This design was run with a modified .lib file in place of the original IHP SG13G2 PDK's. Gate delays, capacitances and power were changed (see the excerpt below), so these are not the results of the original IHP SG13G2. The PDK's .lef, .gds and wire RC files are unchanged.

## src/rtl/elevator_pkg.sv

```systemverilog
// Shared elevator definitions: floor count, floor-number width, request-queue
// FSM states and scan-direction encodings.
package elevator_pkg;

  localparam int NUM_FLOORS = 10;
  localparam int FLOOR_W    = 4;

  typedef enum logic [1:0] {
    IDLE        = 2'd0,
    SELECT      = 2'd1,
    OFFER       = 2'd2,
    WAIT_ARRIVE = 2'd3
  } state_e;

  localparam logic DIR_UP   = 1'b1;
  localparam logic DIR_DOWN = 1'b0;

endpackage

```

## src/rtl/btn_conditioner.sv

```systemverilog
// One call-button conditioner: 2-flop synchroniser, optional debounce and a
// registered rising-edge pulse. Optional feature macro: FLOOR_REQ_DEBOUNCE_EN
// (adds the DEBOUNCE_CYCLES stable-high counter).
module btn_conditioner
  import elevator_pkg::*;
`ifdef FLOOR_REQ_DEBOUNCE_EN
#(
  parameter int DEBOUNCE_CYCLES = 16
)
`endif
(
  input  logic clk,
  input  logic reset,
  input  logic btn_i,
  output logic rise_o
);

  logic sync1_q;
  logic sync2_q;
  logic level;
  logic level_prev_q;
  logic rise_q;

  // Bring the asynchronous button into the clk domain.
  always_ff @(posedge clk or negedge reset) begin
    if (!reset) begin
      sync1_q <= 1'b0;
      sync2_q <= 1'b0;
    end else begin
      sync1_q <= btn_i;
      sync2_q <= sync1_q;
    end
  end

`ifdef FLOOR_REQ_DEBOUNCE_EN
  localparam int CNT_W = (DEBOUNCE_CYCLES < 1) ? 1 : $clog2(DEBOUNCE_CYCLES + 1);
  localparam logic [CNT_W-1:0] CNT_MAX = CNT_W'(DEBOUNCE_CYCLES);

  logic [CNT_W-1:0] cnt_q;

  // Count consecutive high samples; any low sample restarts, saturate at the limit.
  always_ff @(posedge clk or negedge reset) begin
    if (!reset) begin
      cnt_q <= '0;
    end else if (!sync2_q) begin
      cnt_q <= '0;
    end else if (cnt_q != CNT_MAX) begin
      cnt_q <= cnt_q + 1'b1;
    end
  end

  assign level = (cnt_q == CNT_MAX);
`else
  assign level = sync2_q;
`endif

  // Registered rising edge of the conditioned level, so a held button fires once.
  always_ff @(posedge clk or negedge reset) begin
    if (!reset) begin
      level_prev_q <= 1'b0;
      rise_q       <= 1'b0;
    end else begin
      level_prev_q <= level;
      rise_q       <= level & ~level_prev_q;
    end
  end

  assign rise_o = rise_q;

endmodule

```

## src/rtl/floor_request_queue.sv

```systemverilog
// Floor request queue: latches conditioned call buttons into a pending bitmap
// and offers one SCAN-ordered target at a time to the elevator FSM.
// Optional feature macro: FLOOR_REQ_DEBOUNCE_EN (per-button debounce).
module floor_request_queue
  import elevator_pkg::*;
#(
  parameter int NUM_FLOORS = elevator_pkg::NUM_FLOORS,
  parameter int FLOOR_W    = elevator_pkg::FLOOR_W
`ifdef FLOOR_REQ_DEBOUNCE_EN
  , parameter int DEBOUNCE_CYCLES = 16
`endif
) (
  input  logic                  clk,
  input  logic                  reset,
  input  logic [NUM_FLOORS-1:0] btn,
  input  logic [FLOOR_W-1:0]    cur_floor,
  input  logic                  arrived,
  output logic [FLOOR_W-1:0]    tgt_floor,
  output logic                  tgt_valid,
  input  logic                  tgt_ready,
  output logic [NUM_FLOORS-1:0] pending,
  output logic                  dir_up
);

  localparam logic [FLOOR_W:0] FLOOR_LIMIT = (FLOOR_W+1)'(NUM_FLOORS);

  logic [NUM_FLOORS-1:0] rise;
  logic [NUM_FLOORS-1:0] clr_mask;
  logic [NUM_FLOORS-1:0] sel_mask;
  logic [NUM_FLOORS-1:0] pending_q;
  logic [NUM_FLOORS-1:0] pending_d;
  logic                  cur_in_range;

  state_e                state_q;
  logic [FLOOR_W-1:0]    tgt_floor_q;
  logic                  tgt_valid_q;
  logic                  dir_up_q;

  logic                  up_found;
  logic                  dn_found;
  logic [FLOOR_W-1:0]    up_idx;
  logic [FLOOR_W-1:0]    dn_idx;
  logic [FLOOR_W-1:0]    low_idx;
  logic [FLOOR_W-1:0]    sel_tgt;
  logic                  sel_dir;

  genvar gi;
  generate
    for (gi = 0; gi < NUM_FLOORS; gi++) begin : g_btn
`ifdef FLOOR_REQ_DEBOUNCE_EN
      btn_conditioner #(.DEBOUNCE_CYCLES(DEBOUNCE_CYCLES)) u_cond (
`else
      btn_conditioner u_cond (
`endif
        .clk   (clk),
        .reset (reset),
        .btn_i (btn[gi]),
        .rise_o(rise[gi])
      );
    end
  endgenerate

  assign cur_in_range = ({1'b0, cur_floor} < FLOOR_LIMIT);

  // Arrival clears the reported floor; out-of-range floors clear nothing.
  always_comb begin
    clr_mask = '0;
    if (arrived && cur_in_range) begin
      clr_mask[cur_floor] = 1'b1;
    end
    pending_d = (pending_q | rise) & ~clr_mask;
    sel_mask  = pending_q & ~clr_mask;
  end

  // Pending-request bitmap; a clear in the same cycle as a set wins.
  always_ff @(posedge clk or negedge reset) begin
    if (!reset) begin
      pending_q <= '0;
    end else begin
      pending_q <= pending_d;
    end
  end

  // SCAN candidates: nearest above, nearest below and lowest overall.
  always_comb begin
    up_found = 1'b0;
    dn_found = 1'b0;
    up_idx   = '0;
    dn_idx   = '0;
    low_idx  = '0;
    for (int i = NUM_FLOORS - 1; i >= 0; i--) begin
      if (sel_mask[i]) begin
        low_idx = FLOOR_W'(i);
        if (i > int'(cur_floor)) begin
          up_found = 1'b1;
          up_idx   = FLOOR_W'(i);
        end
      end
    end
    for (int i = 0; i < NUM_FLOORS; i++) begin
      if (sel_mask[i] && (i < int'(cur_floor))) begin
        dn_found = 1'b1;
        dn_idx   = FLOOR_W'(i);
      end
    end
    sel_dir = dir_up_q;
    sel_tgt = '0;
    if (!cur_in_range) begin
      sel_tgt = low_idx;
      sel_dir = DIR_UP;
    end else if (sel_mask[cur_floor]) begin
      sel_tgt = cur_floor;
    end else if (dir_up_q == DIR_UP) begin
      if (up_found) begin
        sel_tgt = up_idx;
      end else begin
        sel_tgt = dn_idx;
        sel_dir = DIR_DOWN;
      end
    end else begin
      if (dn_found) begin
        sel_tgt = dn_idx;
      end else begin
        sel_tgt = up_idx;
        sel_dir = DIR_UP;
      end
    end
  end

  // Target FSM with registered handshake outputs and scan direction.
  always_ff @(posedge clk or negedge reset) begin
    if (!reset) begin
      state_q     <= IDLE;
      tgt_floor_q <= '0;
      tgt_valid_q <= 1'b0;
      dir_up_q    <= DIR_UP;
    end else begin
      case (state_q)
        IDLE: begin
          if (pending_q != '0) begin
            state_q <= SELECT;
          end
        end
        SELECT: begin
          if (sel_mask == '0) begin
            state_q <= IDLE;
          end else begin
            tgt_floor_q <= sel_tgt;
            dir_up_q    <= sel_dir;
            tgt_valid_q <= 1'b1;
            state_q     <= OFFER;
          end
        end
        OFFER: begin
          if (tgt_ready) begin
            tgt_valid_q <= 1'b0;
            state_q     <= WAIT_ARRIVE;
          end else if (arrived && (cur_floor == tgt_floor_q)) begin
            tgt_valid_q <= 1'b0;
            state_q     <= IDLE;
          end
        end
        WAIT_ARRIVE: begin
          if (arrived && (cur_floor == tgt_floor_q)) begin
            state_q <= IDLE;
          end
        end
        default: begin
          state_q     <= IDLE;
          tgt_valid_q <= 1'b0;
        end
      endcase
    end
  end

  assign pending   = pending_q;
  assign tgt_floor = tgt_floor_q;
  assign tgt_valid = tgt_valid_q;
  assign dir_up    = dir_up_q;

endmodule

```

## config.mk

```make
export PLATFORM = ihp-sg13g2
export DESIGN_NAME = floor_request_queue
export DESIGN_NICKNAME = d
export VERILOG_FILES = /design/src/rtl/elevator_pkg.sv /design/src/rtl/btn_conditioner.sv /design/src/rtl/floor_request_queue.sv
export SDC_FILE = /design/constraint.sdc
export NUM_CORES = 1
export LEC_CHECK = 0
export BUFFER_PORTS_ARGS = -buffer_cell sg13g2_buf_2
export CAP_MARGIN = 20
export CORE_AREA = 30 30 166 169
export DETAILED_ROUTE_END_ITERATION = 16
export DIE_AREA = 0 0 196 199
export GPL_TIMING_DRIVEN = 0
export LIB_FILES = /design/modified/sg13g2_stdcell_typ_1p20V_25C.lib
export PLACE_DENSITY = 0.48
export SYNTH_ARGS = -nofsm -noshare
export SYNTH_HDL_FRONTEND = slang
export SYNTH_SLANG_ARGS = --single-unit
```

## constraint.sdc

```tcl
create_clock -name clk -period 3.6 [get_ports clk]
set_input_delay 0.36 -clock clk [delete_from_list [all_inputs] [get_ports clk]]
set_output_delay 0.36 -clock clk [all_outputs]
set_load 0.02 [all_outputs]
```

## ihp-sg13g2_excerpts/config.mk

```make
# Excerpt of ihp-sg13g2/config.mk
# A value set with ?= is a default, which the design's own settings replace.
export DONT_USE_CELLS += \
sg13g2_lgcp_1 \
sg13g2_sighold \
sg13g2_slgcp_1 \
sg13g2_dfrbp_2
export IO_PLACER_V ?= Metal2
export IO_PLACER_H ?= Metal3
export CORE_MARGIN ?= 17.5
export PLACE_DENSITY ?= 0.65
export MIN_ROUTING_LAYER    ?= Metal2
export MAX_ROUTING_LAYER    ?= Metal5
```

## ihp-sg13g2_excerpts/tech.lef

```lef
# Excerpt of ihp-sg13g2/lef/sg13g2_tech.lef
LAYER Metal2
  TYPE ROUTING ;
  DIRECTION VERTICAL ;
  PITCH 0.48 ;
  WIDTH 0.20 ;
END Metal2
LAYER Metal3
  TYPE ROUTING ;
  DIRECTION HORIZONTAL ;
  PITCH 0.42 ;
  WIDTH 0.20 ;
END Metal3
LAYER Metal4
  TYPE ROUTING ;
  DIRECTION VERTICAL ;
  PITCH 0.48 ;
  WIDTH 0.20 ;
END Metal4
LAYER Metal5
  TYPE ROUTING ;
  DIRECTION HORIZONTAL ;
  PITCH 0.42 ;
  WIDTH 0.20 ;
END Metal5
# Excerpt of ihp-sg13g2/lef/sg13g2_stdcell.lef
SITE CoreSite
  CLASS CORE ;
  SIZE 0.48 BY 3.78 ;
END CoreSite
```

## ihp-sg13g2_excerpts/setRC.tcl

```tcl
# Excerpt of ihp-sg13g2/setRC.tcl
# kohm/um and pF/um, for estimates until the routed wires are extracted.
set_layer_rc -layer Metal2 -resistance 2.53519E-03 -capacitance 1.69121E-04
set_layer_rc -layer Metal3 -resistance 1.54329E-03 -capacitance 1.82832E-04
set_layer_rc -layer Metal4 -resistance 6.31424E-04 -capacitance 1.66454E-04
set_layer_rc -layer Metal5 -resistance 6.84051E-04 -capacitance 8.57431E-05
set_wire_rc -signal -resistance 2.07259E-03 -capacitance 1.73072E-04
set_wire_rc -clock -resistance 2.48603E-03 -capacitance 1.44812E-04
```

## ihp-sg13g2_excerpts/modified/cells.lib

```liberty
/* modified .lib: these are not the original PDK's values */
/* Excerpt of the modified library that the flow read. It holds, for a selection of cell families,
   the type with the most instances after synthesis of run 1. It also covers part of the worst setup
   path after layout of run 1. Delay tables are given for some arcs of that path, cut to the rows
   and columns near its slews and loads. Of an arc's conditions, only those that set its delay on
   the path are kept. The other tables are samples, cut to their first index points. Other cells,
   attributes and tables are omitted. */
/* /design/modified/sg13g2_stdcell_typ_1p20V_25C.lib (modified) */
library (sg13g2_stdcell_typ_1p20V_25C) {
  delay_model : table_lookup;
  capacitive_load_unit (1,pf);
  leakage_power_unit : "1pW";
  time_unit : "1ns";
  voltage_unit : "1V";
  nom_voltage : 1.2;
  power_lut_template (POWER_7x7ds1) {
    variable_1 : input_transition_time;
    variable_2 : total_output_net_capacitance;
  }
  lu_table_template (TIMING_DELAY_7x7ds1) {
    variable_1 : input_net_transition;
    variable_2 : total_output_net_capacitance;
  }
  power_lut_template (passive_POWER_7x1ds1) {
    variable_1 : input_transition_time;
  }
  cell (sg13g2_a21oi_1) {
    area : 9.072;
    cell_leakage_power : 160.268;
    pin (Y) {
      direction : "output";
      function : "!((A1*A2)+B1)";
    }
    pin (A1) {
      direction : "input";
      capacitance : 0.00280295;
    }
    pin (A2) {
      direction : "input";
      capacitance : 0.00283603;
    }
    pin (B1) {
      direction : "input";
      capacitance : 0.00267681;
    }
  }
  cell (sg13g2_a221oi_1) {
    area : 14.5152;
    pin (Y) {
      direction : "output";
      function : "!((A1*A2)+(B1*B2)+C1)";
      timing () {
        related_pin : "C1";
        timing_sense : negative_unate;
        timing_type : combinational;
        when : "(!A1 * !A2 * B1 * !B2)";
        cell_rise (TIMING_DELAY_7x7ds1) {
          index_1 ("0.0966, 0.174");
          index_2 ("0.001, 0.0234");
          values ( \
            "0.124927, 0.364252", \
            "0.153009, 0.409146" \
          );
        }
      }
    }
    pin (A1) {
      direction : "input";
      capacitance : 0.00275889;
    }
    pin (A2) {
      direction : "input";
      capacitance : 0.0027923;
    }
    pin (B1) {
      direction : "input";
      capacitance : 0.00271981;
    }
    pin (B2) {
      direction : "input";
      capacitance : 0.00280915;
    }
    pin (C1) {
      direction : "input";
      capacitance : 0.00265599;
    }
  }
  cell (sg13g2_and2_1) {
    area : 9.072;
    cell_leakage_power : 169.26;
    pin (X) {
      direction : "output";
      function : "(A*B)";
    }
    pin (A) {
      direction : "input";
      capacitance : 0.0019832;
    }
    pin (B) {
      direction : "input";
      capacitance : 0.00197817;
    }
  }
  cell (sg13g2_and3_1) {
    area : 12.7008;
    pin (X) {
      direction : "output";
      function : "(A*B*C)";
      timing () {
        related_pin : "A";
        timing_sense : positive_unate;
        timing_type : combinational;
        cell_rise (TIMING_DELAY_7x7ds1) {
          index_1 ("0.3294, 0.6408, 1.263");
          index_2 ("0.001, 0.0234");
          values ( \
            "0.296234, 0.428982", \
            "0.375221, 0.520373", \
            "0.482008, 0.650458" \
          );
        }
      }
    }
    pin (A) {
      direction : "input";
      capacitance : 0.00197786;
    }
    pin (B) {
      direction : "input";
      capacitance : 0.00196124;
    }
    pin (C) {
      direction : "input";
      capacitance : 0.00196753;
    }
  }
  cell (sg13g2_buf_1) {
    area : 7.2576;
    cell_leakage_power : 142.309;
    pin (X) {
      direction : "output";
      function : "A";
      timing () {
        related_pin : "A";
        timing_sense : positive_unate;
        timing_type : combinational;
        cell_rise (TIMING_DELAY_7x7ds1) {
          index_1 ("0.0186, 0.0966, 0.174");
          index_2 ("0.039, 0.0648, 0.108");
          values ( \
            "0.18908, 0.274675, 0.417653", \
            "0.229521, 0.314981, 0.458179", \
            "0.255068, 0.340672, 0.483678" \
          );
        }
      }
    }
    pin (A) {
      direction : "input";
      capacitance : 0.00262553;
    }
  }
  cell (sg13g2_dfrbpq_1) {
    area : 48.9888;
    cell_leakage_power : 1000.61;
    pin (Q) {
      direction : "output";
      function : "IQ";
      timing () {
        related_pin : "CLK";
        timing_sense : non_unate;
        timing_type : rising_edge;
        cell_fall (TIMING_DELAY_7x7ds1) {
          index_1 ("0.0186, 0.0966, 0.174");
          index_2 ("0.001, 0.0234, 0.039");
          values ( \
            "0.158914, 0.215392, 0.251043", \
            "0.197651, 0.254259, 0.290051", \
            "0.223692, 0.28027, 0.316024" \
          );
        }
      }
    }
    pin (CLK) {
      direction : "input";
      capacitance : 0.00274198;
      internal_power () {
        rise_power (passive_POWER_7x1ds1) {
          index_1 ("0.0186, 0.0966, 0.174");
          values ( \
            "0.00850604, 0.00820859, 0.00822891" \
          );
        }
      }
    }
    pin (D) {
      direction : "input";
      capacitance : 0.00140542;
    }
    pin (RESET_B) {
      direction : "input";
      capacitance : 0.00503579;
    }
    ff (IQ,IQN) {
      clear : "RESET_B'";
      clocked_on : "CLK";
      next_state : "D";
    }
  }
  cell (sg13g2_inv_1) {
    area : 5.4432;
    cell_leakage_power : 73.7137;
    pin (Y) {
      direction : "output";
      function : "!(A)";
      timing () {
        related_pin : "A";
        timing_sense : negative_unate;
        timing_type : combinational;
        cell_rise (TIMING_DELAY_7x7ds1) {
          index_1 ("0.0186, 0.0966, 0.174");
          index_2 ("0.001, 0.0234, 0.039");
          values ( \
            "0.0232381, 0.0959335, 0.144795", \
            "0.0450117, 0.143938, 0.194746", \
            "0.055889, 0.181964, 0.238698" \
          );
        }
      }
    }
    pin (A) {
      direction : "input";
      capacitance : 0.00312552;
    }
  }
  cell (sg13g2_mux2_1) {
    area : 18.144;
    cell_leakage_power : 332.558;
    pin (X) {
      direction : "output";
      function : "(!S*A0)+(S*A1)";
      timing () {
        related_pin : "S";
        timing_sense : negative_unate;
        timing_type : combinational;
        when : "(A0 * !A1)";
        cell_fall (TIMING_DELAY_7x7ds1) {
          index_1 ("0.174, 0.3294");
          index_2 ("0.001, 0.0234");
          values ( \
            "0.272505, 0.365406", \
            "0.315533, 0.408566" \
          );
        }
      }
    }
    pin (A0) {
      direction : "input";
      capacitance : 0.00244688;
    }
    pin (A1) {
      direction : "input";
      capacitance : 0.00253846;
    }
    pin (S) {
      direction : "input";
      capacitance : 0.00444427;
    }
  }
  cell (sg13g2_nand2_1) {
    area : 7.2576;
    cell_leakage_power : 91.8075;
    pin (Y) {
      direction : "output";
      function : "!(A*B)";
      timing () {
        related_pin : "A";
        timing_sense : negative_unate;
        timing_type : combinational;
        cell_rise (TIMING_DELAY_7x7ds1) {
          index_1 ("0.0186, 0.0966, 0.174");
          index_2 ("0.001, 0.0234, 0.039");
          values ( \
            "0.0281703, 0.107707, 0.161319", \
            "0.0541949, 0.160596, 0.216121", \
            "0.0671823, 0.202502, 0.264658" \
          );
        }
      }
    }
    pin (A) {
      direction : "input";
      capacitance : 0.0032611;
    }
    pin (B) {
      direction : "input";
      capacitance : 0.00336528;
    }
  }
  cell (sg13g2_nor2_1) {
    area : 7.2576;
    cell_leakage_power : 136.824;
    pin (Y) {
      direction : "output";
      function : "!(A+B)";
      timing () {
        related_pin : "A";
        timing_sense : negative_unate;
        timing_type : combinational;
        cell_rise (TIMING_DELAY_7x7ds1) {
          index_1 ("0.0966, 0.174");
          index_2 ("0.001, 0.0234");
          values ( \
            "0.103665, 0.322383", \
            "0.123979, 0.36529" \
          );
        }
      }
      internal_power () {
        related_pin : "B";
        rise_power (POWER_7x7ds1) {
          index_1 ("0.0186, 0.0966, 0.174");
          index_2 ("0.001, 0.0234");
          values ( \
            "0.00128822, 0.00152917", \
            "0.00124011, 0.00138309", \
            "0.00132898, 0.00137033" \
          );
        }
      }
    }
    pin (A) {
      direction : "input";
      capacitance : 0.00237173;
    }
    pin (B) {
      direction : "input";
      capacitance : 0.00227687;
    }
  }
  cell (sg13g2_o21ai_1) {
    area : 9.072;
    cell_leakage_power : 132.972;
    pin (Y) {
      direction : "output";
      function : "!((A1+A2)*B1)";
      timing () {
        related_pin : "A1";
        timing_sense : negative_unate;
        timing_type : combinational;
        cell_rise (TIMING_DELAY_7x7ds1) {
          index_1 ("0.0186, 0.0966");
          index_2 ("0.001, 0.0234");
          values ( \
            "0.0655047, 0.219154", \
            "0.0934413, 0.250911" \
          );
        }
      }
      internal_power () {
        related_pin : "B1";
        rise_power (POWER_7x7ds1) {
          index_1 ("0.0186, 0.0966");
          index_2 ("0.001, 0.0234, 0.039");
          values ( \
            "0.000932116, 0.00121478, 0.00121058", \
            "0.000847703, 0.00108487, 0.00110632" \
          );
        }
      }
    }
    pin (A1) {
      direction : "input";
      capacitance : 0.00273096;
    }
    pin (A2) {
      direction : "input";
      capacitance : 0.00270589;
    }
    pin (B1) {
      direction : "input";
      capacitance : 0.0025998;
    }
  }
  cell (sg13g2_or2_1) {
    area : 9.072;
    cell_leakage_power : 147.066;
    pin (X) {
      direction : "output";
      function : "(A+B)";
      timing () {
        related_pin : "A";
        timing_sense : positive_unate;
        timing_type : combinational;
        cell_rise (TIMING_DELAY_7x7ds1) {
          index_1 ("0.0186, 0.0966, 0.174");
          index_2 ("0.001, 0.0234, 0.039");
          values ( \
            "0.0569304, 0.123564, 0.167432", \
            "0.0944657, 0.161628, 0.205549", \
            "0.118672, 0.186713, 0.230592" \
          );
        }
      }
    }
    pin (A) {
      direction : "input";
      capacitance : 0.00222187;
    }
    pin (B) {
      direction : "input";
      capacitance : 0.00206741;
    }
  }
  cell (sg13g2_xnor2_1) {
    area : 14.5152;
    cell_leakage_power : 227.877;
    pin (Y) {
      direction : "output";
      function : "!(A^B)";
      timing () {
        related_pin : "A";
        timing_sense : non_unate;
        timing_type : combinational;
        cell_rise (TIMING_DELAY_7x7ds1) {
          index_1 ("0.0186, 0.0966");
          index_2 ("0.001, 0.0234");
          values ( \
            "0.0810502, 0.277758", \
            "0.122087, 0.325689" \
          );
        }
      }
    }
    pin (A) {
      direction : "input";
      capacitance : 0.0053407;
    }
    pin (B) {
      direction : "input";
      capacitance : 0.00483389;
    }
  }
}
```

# results with the modified .lib
* Word-level counts from Yosys, hierarchy flattened
Cells that the tools add are included.
** Word-level totals
- Input port bits :: 18
- Register bits :: 58
- Output and inout bits :: 16
** Operators by class
- Reduce and logical (&&, ||, !) cells :: 20
- Eq/ne operators :: 8
- Magnitude comparators :: 22
- Bitwise gates (word level) :: 25
- Multiplexer cells :: 89
** Operators by type and width (number)
- $mux 4 :: 41
- $mux 1 :: 39
- $and 10x10->10 :: 2
- $gt 3x4->1 const A :: 4
- $lt 3x4->1 const A :: 4
- $logic_and 1x1->1 :: 13
- $not 1->1 :: 11
- $and 1x1->1 :: 10
- $logic_not 10->1 :: 1
- $mux 10 :: 1
- $not 10->10 :: 1
- $or 10x10->10 :: 1
- $reduce_bool 10->1 :: 1
- $gt 2x4->1 const A :: 2
- $gt 4x4->1 const A :: 2
- $lt 1x4->1 const A :: 2
- $lt 2x4->1 const A :: 2
- $lt 4x4->1 const A :: 2
- $mux 2 :: 4
- $pmux 2 s4 :: 1
- $ne 2x2->1 const B :: 3
- $reduce_and 3->1 :: 2
- $lt 4x5->1 const B :: 1
- $bmux 1 s4 :: 1
- 12 further kinds :: 13

* Depth between registers and ports, before layout
Gate-level depths: netlist of run 1.
- Word-level depth :: 28
- Depth in mapped cells :: 10

* By module
Synthesis of run 1 repeated with hierarchy kept, for this count alone.
** Second synthesis, totals
- Cell total of the unflattened synthesis :: 325
- Area, all modules :: 5596.9 µm²
** Modules (own cells, without submodules)
- floor_request_queue :: times used 1, area each 3510.4 µm², cells an instance 275
- btn_conditioner :: times used 10, area each 208.7 µm², cells an instance 5

* Worst setup path before layout of run 1
Ideal clock, no wire load.
- Kind :: input to register
- Start point :: input cur_floor[3]
- End point :: register tgt_floor_q[3] (netlist: tgt_floor[3])
- Arrival :: 1763 ps
- Path buffers :: 2
- Path slack :: 1706 ps
- Stages :: 8
- Cells stage by stage :: buf_8 -> nand3b_1 -> nor4_1 -> a21o_2 -> and3_1 -> a21o_2 -> buf_8 -> mux2_1
** On the way
- Longest elaborated chain between the ends :: 28
- Elaborated cells on any way between the ends :: 112
- Those cells by class :: 22 x order compare; 73 x mux; 3 x bitwise; 14 x reduce/logical
** Ends and longest elaborated chain
- start: declaration :: line floor_request_queue.sv:16 : input logic [FLOOR_W-1:0] cur_floor,
- $lt 4x5->1 (implied by the code) or $ge 4x1->1 (tied branches) :: line floor_request_queue.sv:69 : clr_mask[cur_floor] = 1'b1;
- $logic_and 1x1->1 (implied by the code) :: line floor_request_queue.sv:69
- $mux 1 (implied by the code) :: line floor_request_queue.sv:69
- $demux 1 s4 :: line floor_request_queue.sv:69
- $mux 10 :: line floor_request_queue.sv:68 : if (arrived && cur_in_range) begin
- $not 10->10 :: line floor_request_queue.sv:72 : sel_mask = pending_q & ~clr_mask;
- $and 10x10->10 :: line floor_request_queue.sv:72
- $mux 4 or $mux 1 (tied branches) :: line floor_request_queue.sv:92 : if (sel_mask[i]) begin
- [12 not listed]
- $mux 4 or $mux 1 (tied branches) :: line floor_request_queue.sv:94 : if (i > int'(cur_floor)) begin
- $mux 4 or $mux 1 (tied branches) :: line floor_request_queue.sv:92
- $mux 4 or $mux 1 (tied branches) :: line floor_request_queue.sv:94
- $mux 4 or $mux 1 (tied branches) :: line floor_request_queue.sv:92
- $mux 4, on equally long branches :: line floor_request_queue.sv:121, floor_request_queue.sv:114
- $mux 4 :: line floor_request_queue.sv:113 : end else if (dir_up_q == DIR_UP) begin
- $mux 4 :: line floor_request_queue.sv:111 : end else if (sel_mask[cur_floor]) begin
- $mux 4 :: line floor_request_queue.sv:108 : if (!cur_in_range) begin
- end signal: assignment :: line floor_request_queue.sv:148 : tgt_floor_q <= sel_tgt;
- end: declaration :: line floor_request_queue.sv:35 : logic [FLOOR_W-1:0] tgt_floor_q;
Several ways; a longest one is shown, not always the timed one. The select of a mux whose other input is x is not followed.
A chain may end at the register's enable or synchronous reset.

* Worst setup path in the final report of run 1
- Start point :: register pending_q[3] (netlist: pending[3])
- End point :: register tgt_floor_q[3] (netlist: tgt_floor[3])
** On the way
- Longest elaborated chain between the ends :: 13
- Elaborated cells on any way between the ends :: 40
- Those cells by class :: 35 x mux; 2 x bitwise; 3 x reduce/logical
** Ends and longest elaborated chain
- start: declaration :: line floor_request_queue.sv:30 : logic [NUM_FLOORS-1:0] pending_q;
- start signal: assignment :: line floor_request_queue.sv:80 : pending_q <= pending_d;
- $and 10x10->10 (*) :: line floor_request_queue.sv:72
- $logic_and 1x1->1 :: line floor_request_queue.sv:101 : if (sel_mask[i] && (i < int'(cur_floor))) begin
- $mux 4 or $mux 1 (tied branches) (7 in a row) :: line floor_request_queue.sv:101
- $mux 4, on equally long branches :: line floor_request_queue.sv:121, floor_request_queue.sv:114
- $mux 4 :: line floor_request_queue.sv:113
- $mux 4 :: line floor_request_queue.sv:111
- $mux 4 :: line floor_request_queue.sv:108
Mark *: on every way between the ends. The rest lies on a longest branch, timed or not. The select of a mux whose other input is x is not followed.

* Use of the excerpt's cells after synthesis of run 1
** Cells by type
- dfrbpq_1 :: number 58, area 2841.4 µm²
- o21ai_1 :: number 33, area 299.4 µm²
- nor2_1 :: number 29, area 210.5 µm²
- inv_1 :: number 24, area 130.6 µm²
- a21oi_1 :: number 21, area 190.5 µm²
- nand2_1 :: number 15, area 108.9 µm²
- or2_1 :: number 10, area 90.7 µm²
- a221oi_1 :: number 9, area 130.6 µm²
- mux2_1 :: number 7, area 127.0 µm²
- buf_1 :: number 7, area 50.8 µm²
- and2_1 :: number 4, area 36.3 µm²
- xnor2_1 :: number 3, area 43.5 µm²
- and3_1 :: number 1, area 12.7 µm²
- other types (19) :: number 98, area 1118.9 µm²
- all cells :: number 319, area 5391.8 µm²

* Slew, load and delay along the final worst setup path of run 1
Extracted parasitics: loads include the wires, and delays are computed at the effective capacitance, not at the whole load.
** Launch
- Kind :: register to register
- Clock arrival at the launching flip-flop :: 0.4226 ns
** Arc by arc
- dfrbpq_1 :: pins CLK -> Q, edge in and out rise -> fall, input wire delay 0.0000 ns, input slew 0.0394 ns, fanout 3, output load 0.0151 pF, cell delay 0.2048 ns, arrival at the output 0.6274 ns
- buf_1 :: pins A -> X, edge in and out fall -> fall, input wire delay 0.0001 ns, input slew 0.0561 ns, fanout 3, output load 0.0156 pF, cell delay 0.1246 ns, arrival at the output 0.7521 ns
- buf_1 :: pins A -> X, edge in and out fall -> fall, input wire delay 0.0000 ns, input slew 0.0678 ns, fanout 8, output load 0.0304 pF, cell delay 0.1723 ns, arrival at the output 0.9244 ns
- nor2_1 :: pins A -> Y, edge in and out fall -> rise, input wire delay 0.0004 ns, input slew 0.1189 ns, fanout 2, output load 0.0105 pF, cell delay 0.2051 ns, arrival at the output 1.1299 ns
- a22oi_1 :: pins B2 -> Y, edge in and out rise -> fall, input wire delay 0.0001 ns, input slew 0.1835 ns, fanout 1, output load 0.0042 pF, cell delay 0.1322 ns, arrival at the output 1.2622 ns
- a221oi_1 :: pins C1 -> Y, edge in and out fall -> rise, input wire delay 0.0000 ns, input slew 0.1138 ns, fanout 3, output load 0.0169 pF, cell delay 0.3033 ns, arrival at the output 1.5655 ns
- and3_1 :: pins A -> X, edge in and out rise -> rise, input wire delay 0.0003 ns, input slew 0.3774 ns, fanout 1, output load 0.0041 pF, cell delay 0.3268 ns, arrival at the output 1.8927 ns
- a21o_2 :: pins A2 -> X, edge in and out rise -> rise, input wire delay 0.0000 ns, input slew 0.0767 ns, fanout 1, output load 0.0117 pF, cell delay 0.1870 ns, arrival at the output 2.0797 ns
- buf_8 :: pins A -> X, edge in and out rise -> rise, input wire delay 0.0001 ns, input slew 0.0598 ns, fanout 2, output load 0.0112 pF, cell delay 0.0950 ns, arrival at the output 2.1748 ns
- buf_1 :: pins A -> X, edge in and out rise -> rise, input wire delay 0.0001 ns, input slew 0.0252 ns, fanout 8, output load 0.0468 pF, cell delay 0.2176 ns, arrival at the output 2.3925 ns
- mux2_1 :: pins S -> X, edge in and out rise -> fall, input wire delay 0.0008 ns, input slew 0.2323 ns, fanout 1, output load 0.0019 pF, cell delay 0.2924 ns, arrival at the output 2.6858 ns
** At the end point
- Arrival :: 2.6858 ns
- Required time :: 3.9005 ns
- Path slack :: 1.2147 ns

# results with the modified .lib
==> results of run 1 <==
logic make-up (layout without fill, tap and decap cells):
| logic type | Yosys count | after routing | synth area share, % |
|---|---|---|---|
| AO/OA/AOI/OAI | 89 | 89 | 17.2 |
| XOR/XNOR | 4 | 4 | 1.08 |
| multiplexers | 8 | 8 | 3.06 |
| AND/OR/NAND/NOR | 121 | 121 | 19.9 |
| buffers and inverters | 39 | 131 | 6.09 |
| flip-flops | 58 | 58 | 52.7 |
worst max-delay path by stage:
stage | start | end | slack, ps | cells after the start
5_1_grt | pending[3] | tgt_floor[3] | 1040 | 10
4_1_cts | pending[3] | tgt_floor[3] | 1230 | 10
3_5_place_dp | cur_floor[0] | tgt_floor[3] | 840 | 12
3_3_place_gp | cur_floor[1] | tgt_floor[3] | 1280 | 10
6_report | pending[3] | tgt_floor[3] | 1210 | 10
2_1_floorplan | cur_floor[3] | tgt_floor[3] | 1710 | 8
cells in the mapped netlist, types with 7 or more instances:
master,instances,area share (%)
sg13g2_buf_1,7,0.94
sg13g2_mux2_1,7,2.4
sg13g2_nor2b_1,16,2.7
sg13g2_a221oi_1,9,2.4
sg13g2_dfrbpq_1,58,53
sg13g2_o21ai_1,33,5.6
sg13g2_nor2_1,29,3.9
sg13g2_nand2_1,15,2.0
sg13g2_a22oi_1,15,3.0
sg13g2_inv_1,24,2.4
sg13g2_or2_1,10,1.7
sg13g2_nand2b_1,10,1.7
sg13g2_nand3_1,10,1.7
sg13g2_a21oi_1,21,3.5
sg13g2_nor3_1,9,1.5
sg13g2_a21o_1,8,1.9
report_power, final:
| part | switching [W] | internal, W |
|---|---|---|
| Clock | 0.000198 | 0.000340 |
| Combinational | 0.000143 | 0.0000985 |
| Sequential | 0.0000311 | 0.000718 |
routing by layer:
| metal | part of all wire [%] | vias to the layer above | GRT usage (%) |
|---|---|---|---|
| Metal1 | - | 1345 | - |
| Metal2 | 49 | 1232 | 10.6 |
| Metal3 | 44 | 101 | 7.05 |
| Metal4 | 6.1 | 5 | 0.125 |
| Metal5 | 0.12 | - | 0 |
per-stage QoR:
step / cells / power, W / cell area [sq um] / utilization [%] / hold WS, ps
after floorplan: 319 / 0.000893 / 5390 / - / 189
after global placement: 350 / 0.000985 / 5670 / 30.8 / 190
after detailed placement: 378 / 0.000996 / 5880 / 31.9 / 190
after CTS: 401 / 0.00155 / 6320 / 34.3 / 10.3
after global routing: 411 / 0.00161 / 6490 / 35.2 / 184
final: 411 / 0.00153 / 6490 / 35.2 / 201
registers in the layout (all words and copies together) (netlist names):
register / flops
g_btn.u_cond.level: 10
g_btn.u_cond.level_prev_q: 10
g_btn.u_cond.rise_o: 10
g_btn.u_cond.sync1_q: 10
pending: 10
tgt_floor: 4
state_q: 2
dir_up: 1
tgt_valid: 1
worst register-to-register path, stage delays in order, from the launching register on:
cell             delay, ps
sg13g2_dfrbpq_1        200
sg13g2_buf_1           120
sg13g2_buf_1           170
sg13g2_nor2_1          210
sg13g2_a22oi_1         130
sg13g2_a221oi_1        300
sg13g2_and3_1          330
sg13g2_a21o_2          190
sg13g2_buf_8           100
sg13g2_buf_1           220
sg13g2_mux2_1          290
timing repair:
| action | CTS | global route |
|---|---|---|
| endpoints found under the hold margin | 0 | 10 |
| setup buffers | 0 | 0 |
| hold buffers | 0 | 10 |
layout make-up:
cell class	instances	area (sq um)	area share, %
flip-flops and latches	58	2840	43.8
multi-input cells	222	2220	34.3
repair buffers	69	648	9.99
clock buffers	23	446	6.88
plain buffers	15	198	3.05
inverters	24	131	2.01
==> run_results.csv, run 1 <==
group,metric,value,unit
worst_setup_path,cp_cell_sequence,"buf_1, buf_1, nor2_1, a22oi_1, a221oi_1, and3_1, a21o_2, buf_8, buf_1, mux2_1",
floorplan,die_h,199,um
worst_setup_path,rr_endpoint,"tgt_floor[3]",
sta,final.setup_skew,10.2,ps
synth,dominantRegCellSynth,"sg13g2_dfrbpq_1",
power_and_ir_drop,power.density,236,nW/um^2
placement,place.gp.congestion,0.500,
floorplan,design.core.area,18400,sq um
floorplan,floorplan.die_area,39000,sq um
worst_hold_path,type_of_the_most_critical_hold_path,"reg -> reg",
clocking,cts_h_tree_depth,4,
clocking,clk-insertion-delay-late,430,ps
clocking,clk_path_buf_depth,2,
status,violated_checks,"fanout limit",
worst_setup_path,critical_path_class,"reg -> reg",
sta,final-hold-violation-count,0,
synth,synth-warning-count,1,
worst_hold_path,holdCritStartpoint,"g_btn[5].u_cond.sync1_q",
placement,pre_cts_ws,845,ps
power_and_ir_drop,static-leakage-power,1060,nW
grt,antenna_found_initial,0,
detailed_routing,metal4_wirelength,760,um
worst_setup_path,critPathCaptureType,"register",
synth,synth_seq_area_share,52.7,%
synth,synth_seq_cells,58,
grt,gr-total-overflow,0,
detailed_routing,drtIter0Drc,179,
worst_setup_path,slowest_stage,"sg13g2_and3_1",
detailed_routing,detail_route.first_pass.iterations,4,
floorplan,start_util,29.3,%
worst_setup_path,critical_path_arrival,2690,ps
sta,timing.final.crit_period,2390,ps
detailed_routing,metal3WireLength,5.51,mm
sta,drv_fanout,1,
finish,finish.net_count,425,
sta,fmax,419,MHz
grt,largest_net_degree_at_the_start_of_global_routing,17,
worst_hold_path,holdPathEnd,"g_btn[5].u_cond.level",
clocking,post_cts_resize_count,0,
floorplan,ios,34,
power_and_ir_drop,worst_ir_drop_vdd,7.75,mV
worst_setup_path,critical-path-max-stage-delay,330,ps
sta,max-slew-margin-rel,82.7,%
grt,grt_first_pass_wirelength,18.5,mm
floorplan,nWellTaps,0,
worst_setup_path,worstPathBufferInverterCount,4,
sta,worst_setup_slack_final,1210,ps
grt,first_global_vias,2625,
clocking,cts.root.buffer_cell,"sg13g2_buf_4",
sta,timing.final.setup_violations,0,
detailed_routing,drt.antenna.violating_nets,0,
clocking,total_number_of_clock_tree_sinks,58,
clocking,clk_pin_slew_worst_paths,40,ps
sta,total_negative_setup_slacks,0,ps
job,drv.max_cap_violation_count,0,
floorplan,die_width,196,um
worst_hold_path,holdPathStages,0,
sta,tightestPinTransition,434,ps
floorplan,core.rowCount,36,
detailed_routing,drt-vias-per-instance,6.53,
worst_setup_path,path_common_cell,"sg13g2_buf_1",
sta,final_min_period_over_clock_period,66.3,%
placement,hpwl,9.67,mm
synth,post_synth_inst_count,319,
finish,final_cell_mix,"58 x sg13g2_dfrbpq_1, 38 x sg13g2_buf_2, 35 x sg13g2_buf_1",
finish,fillers,1220,
worst_setup_path,startpoint_of_the_worst_slack_reg_to_reg_timing_path,"pending[3]",
detailed_routing,drt_wl_total,12.4,mm
sta,slew_viols_final,0,
clocking,cts_buffers,17,
synth,synth_cell_type_count,32,
worst_setup_path,critPathMaxFanout,8,
worst_setup_path,worstRegToRegCells,10,
detailed_routing,num_vias,2683,
worst_setup_path,critical_path_required,3900,ps
synth,mean_post_synth_cell_area,16.9,sq um
detailed_routing,routedLengthmetal2,6.11,mm
finish,area_delta_synth_final,20.3,%
status,status,"finished, violations left",
synth,syn_nets,337,
worst_setup_path,critPathLaunchType,"register",
finish,layout_commonest_cell,"sg13g2_dfrbpq_1",
detailed_routing,drc,0,
finish,final_layout_size_suffix_gt1_share,16.8,%
detailed_routing,route.detailed.wl_per_inst,30.2,um
sta,rsz0062_at_grt,"false",
grt,grt_util_all_layers,4.35,%
worst_setup_path,timing.reg2reg.setup_slack,1210,ps
placement,io_buffers,31,
worst_setup_path,cp_top_family,"compound AO/OA/AOI/OAI gates",
clocking,tritoncts_clock_tree,"built",
finish,antenna_cells,0,
synth,synth_area,5390,sq um
Power figures use the tool's default switching activity.
==> inputs of run 2 (changes only) <==
- clock period: 3.6 -> 2.5 ns (I/O delays scaled with it)
# results with the modified .lib
==> run_results.csv, run 2 (same netlist as run 1, synthesis figures left out) <==
group,metric,value,unit
status,status,"finished, violations left",
status,violated_checks,"fanout limit",
floorplan,die_h,199,um
detailed_routing,drt-vias-per-instance,6.43,
grt,first_global_vias,2645,
worst_setup_path,slowest_stage,"sg13g2_and3_1",
floorplan,ios,34,
finish,fillers,1222,
worst_setup_path,rr_endpoint,"tgt_floor[3]",
finish,final_layout_size_suffix_gt1_share,16.7,%
clocking,post_cts_resize_count,0,
worst_setup_path,critPathCaptureType,"register",
finish,final_cell_mix,"58 x sg13g2_dfrbpq_1, 38 x sg13g2_buf_2, 37 x sg13g2_buf_1",
worst_setup_path,critPathLaunchType,"register",
finish,finish.net_count,427,
finish,finalNonFillerCells,413,
sta,fmax,418,MHz
sta,timing.final.crit_period,2390,ps
worst_setup_path,path_common_cell,"sg13g2_buf_1",
power_and_ir_drop,report.power.total,0.00220,W
sta,slew_viols_final,0,
clocking,clk_path_buf_depth,2,
worst_setup_path,cp_cell_sequence,"buf_1, buf_1, nor2_1, a22oi_1, a221oi_1, and3_1, a21o_2, buf_8, buf_1, mux2_1",
clocking,clk-insertion-delay-late,420,ps
power_and_ir_drop,static-leakage-power,1060,nW
detailed_routing,routedLengthmetal2,6.36,mm
worst_setup_path,worstPathBufferInverterCount,4,
worst_setup_path,critPathMaxFanout,8,
floorplan,nWellTaps,0,
worst_setup_path,cp_top_family,"buffers and inverters",
floorplan,design.core.area,18400,sq um
clocking,cts_buffers,17,
sta,final_min_period_over_clock_period,95.6,%
clocking,cts.root.buffer_cell,"sg13g2_buf_4",
placement,pre_cts_ws,-145,ps
grt,grt_first_pass_wirelength,18.6,mm
placement,hpwl,9.67,mm
sta,drv_fanout,1,
finish,antenna_cells,0,
detailed_routing,metal4_wirelength,569,um
placement,place.gp.congestion,0.500,
grt,grt_util_all_layers,4.35,%
finish,layout_commonest_cell,"sg13g2_dfrbpq_1",
sta,total_negative_setup_slacks,0,ps
job,drv.max_cap_violation_count,0,
power_and_ir_drop,worst_ir_drop_vdd,11.2,mV
worst_setup_path,startpoint_of_the_worst_slack_reg_to_reg_timing_path,"pending[3]",
sta,worst_setup_slack_final,109,ps
clocking,tritoncts_clock_tree,"built",
worst_setup_path,critical_path_required,2800,ps
power_and_ir_drop,power.density,339,nW/um^2
worst_hold_path,holdPathEnd,"tgt_valid",
placement,io_buffers,31,
worst_setup_path,timing.reg2reg.setup_slack,110,ps
floorplan,die_width,196,um
detailed_routing,drtIter0Drc,168,
worst_hold_path,type_of_the_most_critical_hold_path,"in -> reg",
detailed_routing,drc,0,
clocking,total_number_of_clock_tree_sinks,58,
detailed_routing,drt.antenna.violating_nets,0,
clocking,cts_h_tree_depth,4,
placement,dpl.cell_count,378,
sta,final.setup_skew,8.91,ps
detailed_routing,detail_route.first_pass.iterations,4,
floorplan,core.rowCount,36,
grt,antenna_found_initial,0,
floorplan,start_util,29.3,%
sta,tightestPinTransition,428,ps
grt,largest_net_degree_at_the_start_of_global_routing,17,
detailed_routing,drt_wl_total,12.4,mm
worst_setup_path,critical-path-max-stage-delay,330,ps
detailed_routing,top_signal_layer_used,"Metal5",
finish,area_delta_synth_final,20.6,%
worst_setup_path,worstRegToRegCells,10,
detailed_routing,num_vias,2657,
sta,timing.final.setup_violations,0,
grt,gr-total-overflow,0,
clocking,clk_pin_slew_worst_paths,40,ps
sta,final-hold-violation-count,0,
detailed_routing,route.detailed.wl_per_inst,30.1,um
worst_setup_path,critical_path_arrival,2690,ps
detailed_routing,metal3WireLength,5.50,mm
worst_setup_path,critical_path_class,"reg -> reg",
worst_hold_path,holdCritStartpoint,"tgt_ready",
sta,max-slew-margin-rel,82.9,%
floorplan,floorplan.die_area,39000,sq um
worst_hold_path,holdPathStages,4,
-- run 2: cell count changes in the layout (fill, tap and decap cells not counted) --
cell,previous run,this run
sg13g2_buf_1,35,37
-- run 2: final cells by class --
| cell class | count | area, sq um | share of cell area (%) |
|---|---|---|---|
| Inverter | 24 | 131 | 2.01 |
| Timing Repair Buffer | 71 | 662 | 10.2 |
| Sequential cell | 58 | 2840 | 43.7 |
| Multi-Input combinational cell | 222 | 2220 | 34.2 |
| Buffer | 15 | 198 | 3.04 |
| Clock buffer | 23 | 446 | 6.87 |
-- run 2: report_power, final --
group | switching [W] | total (W) | internal (W)
Combinational | 0.000207 | 0.000349 | 0.000142
Sequential | 0.0000449 | 0.00108 | 0.00103
Clock | 0.000285 | 0.000776 | 0.000490
Total | 0.000538 | 0.00220 | 0.00167
-- run 2: worst max path at each step --
stage / from / endpoint / depth (start not counted)
after floorplan: cur_floor[3] / tgt_floor[3] / 8
after global placement: cur_floor[1] / tgt_floor[3] / 10
after detailed placement: cur_floor[0] / tgt_floor[3] / 12
after CTS: pending[3] / tgt_floor[3] / 10
after global routing: pending[3] / tgt_floor[3] / 10
final: pending[3] / tgt_floor[3] / 10
-- run 2: per-stage QoR --
| stage | hold WS [ps] | instance area [sq um] | util, % |
|---|---|---|---|
| 2_1_floorplan | 189 | 5390 | - |
| 3_3_place_gp | 190 | 5670 | 30.8 |
| 3_5_place_dp | 190 | 5880 | 31.9 |
| 4_1_cts | 85.4 | 6490 | 35.2 |
| 6_report | 99.9 | 6500 | 35.3 |
| 5_1_grt | 74.2 | 6500 | 35.3 |
-- run 2: metal layers --
layer / up-vias / global-route usage, %
Metal5: - / 0
Metal4: 2 / 0.125
Metal3: 86 / 7.04
Metal2: 1218 / 10.7
Metal1: 1351 / -
-- run 2: repair_timing --
| item | CTS | global route |
|---|---|---|
| endpoints found under the hold margin | 10 | 0 |
| setup buffers | 0 | 2 |
| hold buffers | 10 | 0 |
| setup endpoints to repair | 0 | 4 |
-- run 2: worst register-to-register path: stages (launching register included) --
cell and delay (ps):
sg13g2_dfrbpq_1 200, sg13g2_buf_1 130, sg13g2_buf_1 170, sg13g2_nor2_1 200, sg13g2_a22oi_1 130, sg13g2_a221oi_1 300, sg13g2_and3_1 330, sg13g2_a21o_2 190
sg13g2_buf_8 100, sg13g2_buf_1 220, sg13g2_mux2_1 290
==> inputs of run 3 (changes only) <==
- RECOVER_POWER: default -> 100
# results with the modified .lib
==> run_results.csv, run 3 (same netlist as run 1, synthesis figures left out) <==
group,metric,value,unit
worst_setup_path,critPathMaxFanout,8,
sta,final-hold-violation-count,0,
sta,tightestPinTransition,433,ps
grt,global_route.usage.metal4,0.125,%
grt,grt_util_all_layers,4.35,%
clocking,cts_buffers,17,
grt,first_global_vias,2645,
detailed_routing,drt-vias-per-instance,6.49,
clocking,total_number_of_clock_tree_sinks,58,
finish,finish.net_count,427,
sta,fmax,416,MHz
detailed_routing,drc,0,
worst_setup_path,cp_cell_sequence,"buf_1, buf_1, nor2_1, a22oi_1, a221oi_1, and3_1, a21o_2, buf_8, buf_1, mux2_1",
worst_setup_path,critical_path_arrival,2710,ps
placement,placed_area,5880,sq um
worst_setup_path,slowest_stage,"sg13g2_and3_1",
power_and_ir_drop,static-leakage-power,1060,nW
sta,timing.final.setup_violations,0,
worst_setup_path,critPathCaptureType,"register",
clocking,post_cts_resize_count,0,
worst_setup_path,cp_top_family,"compound AO/OA/AOI/OAI gates",
worst_setup_path,critPathLaunchType,"register",
power_and_ir_drop,p_seq_share,49.3,%
placement,io_buffers,31,
status,violated_checks,"fanout limit",
worst_setup_path,critical_path_class,"reg -> reg",
sta,final.setup_skew,11.2,ps
sta,final_min_period_over_clock_period,96.2,%
power_and_ir_drop,power_switching_share,24.5,%
sta,slew_viols_final,0,
finish,area_delta_synth_final,19.1,%
floorplan,die_h,199,um
power_and_ir_drop,switchingPower,0.000536,W
clocking,cts.root.buffer_cell,"sg13g2_buf_4",
sta,drv_fanout,1,
worst_setup_path,critical-path-max-stage-delay,320,ps
grt,globalRoutemetal3Util,7.04,%
grt,antenna_found_initial,0,
worst_hold_path,type_of_the_most_critical_hold_path,"in -> reg",
floorplan,core.rowCount,36,
detailed_routing,drt_wl_total,12.4,mm
floorplan,start_util,29.3,%
grt,largest_net_degree_at_the_start_of_global_routing,17,
worst_setup_path,path_common_cell,"sg13g2_buf_1",
worst_setup_path,critical_path_required,2800,ps
placement,hpwl,9.67,mm
clocking,clk_path_buf_depth,2,
power_and_ir_drop,internal_power,0.00165,W
placement,place.gp.congestion,0.500,
detailed_routing,num_vias,2682,
finish,area_occupied_by_registers,2840,sq um
clocking,tritoncts_clock_tree,"built",
detailed_routing,detail_route.first_pass.iterations,4,
sta,fin_hold_ws,98.5,ps
power_and_ir_drop,power.clock.fraction,35.5,%
finish,fillers,1234,
clocking,clk-insertion-delay-late,430,ps
power_and_ir_drop,power.combinational.fraction,15.3,%
sta,timing.final.crit_period,2400,ps
job,drv.max_cap_violation_count,0,
floorplan,floorplan.die_area,39000,sq um
clocking,clk_pin_slew_worst_paths,40,ps
grt,grt.busiest_layer,"Metal2",
grt,grt_first_pass_wirelength,18.6,mm
sta,max-slew-margin-rel,82.7,%
status,status,"finished, violations left",
floorplan,nWellTaps,0,
detailed_routing,drt.antenna.violating_nets,0,
clocking,cts_h_tree_depth,4,
finish,finish.instance_area,6420,sq um
finish,multi_input_comb_area,2220,sq um
finish,final_cell_mix,"58 x sg13g2_buf_1, 58 x sg13g2_dfrbpq_1, 33 x sg13g2_o21ai_1",
grt,metal2_demand_to_capacity_share_in_global_routing,10.7,%
power_and_ir_drop,power.density,341,nW/um^2
floorplan,ios,34,
detailed_routing,drtIter0Drc,169,
finish,final_layout_size_suffix_gt1_share,11.6,%
finish,antenna_cells,0,
power_and_ir_drop,worst_ir_drop_vdd,11.2,mV
detailed_routing,route.detailed.wl_per_inst,30.1,um
worst_setup_path,worstPathBufferInverterCount,4,
floorplan,die_width,196,um
floorplan,design.core.area,18400,sq um
grt,gr-total-overflow,0,
## run 3: cell count changes in the layout (fill, tap and decap cells not counted)
cell          previous run  this run
sg13g2_buf_8            20        18
sg13g2_buf_1            37        58
sg13g2_buf_2            38        21
sg13g2_buf_4             4         2
## run 3: stage by stage
stage | setup WS, ps | TNS, ps | power [W] | utilization (%) | instances
after floorplan | 716 | 0 | 0.00129 | - | 319
after global placement | 286 | 0 | 0.00142 | 30.8 | 350
after detailed placement | -145 | -566 | 0.00143 | 31.9 | 378
after CTS | 131 | 0 | 0.00223 | 35.2 | 411
after global routing | -10.3 | -14.4 | 0.00231 | 34.9 | 413
final | 95.7 | 0 | 0.00219 | 34.9 | 413
## run 3: worst min-delay path, delay by kind of cell
family / cells / cell delay (ps)
AO/OA/AOI/OAI: 1 / 60
AND/OR/NAND/NOR: 2 / 110
buffers and inverters: 1 / 70
## run 3: timing repair
action | in CTS | in global routing
hold buffers | 10 | 0
setup buffers | 0 | 2
endpoints found under the setup margin | 0 | 4
endpoints found under the hold margin | 10 | 0
## run 3: path summary, 6_finish.rpt
kind | from | to | slack [ps] | cells past startpoint
worst min-delay path | tgt_ready | tgt_valid | 100 | 4
max in group asynchronous | reset | dir_up | 1550 | 4
worst max-delay path | pending[3] | tgt_floor[3] | 100 | 10
min in group asynchronous | reset | tgt_valid | 210 | 2
worst max register to register | pending[3] | tgt_floor[3] | 100 | 10
worst min register to register | g_btn[5].u_cond.sync1_q | g_btn[5].u_cond.level | 200 | 0
## run 3: power by group through the flow
stage | logic (W) | clock network [W] | registers (W)
after floorplan | 0.000177 | 0 | 0.00111
after global placement | 0.000323 | 0 | 0.00110
after detailed placement | 0.000343 | 0 | 0.00109
after CTS | 0.000352 | 0.000801 | 0.00108
after global routing | 0.000373 | 0.000846 | 0.00109
final | 0.000335 | 0.000777 | 0.00108
## run 3: cell type report
type / instances / area share, %
Buffer: 15 / 2.34
Clock buffer: 23 / 6.95
Inverter: 24 / 2.03
Multi-Input combinational cell: 222 / 34.6
Sequential cell: 58 / 44.2
Timing Repair Buffer: 71 / 9.83
## run 3: metal layers
metal | routed length, um | vias up
Metal1 | - | 1346
Metal2 | 6300 | 1230
Metal3 | 5490 | 106
Metal4 | 641 | 0
Metal5 | 0 | -
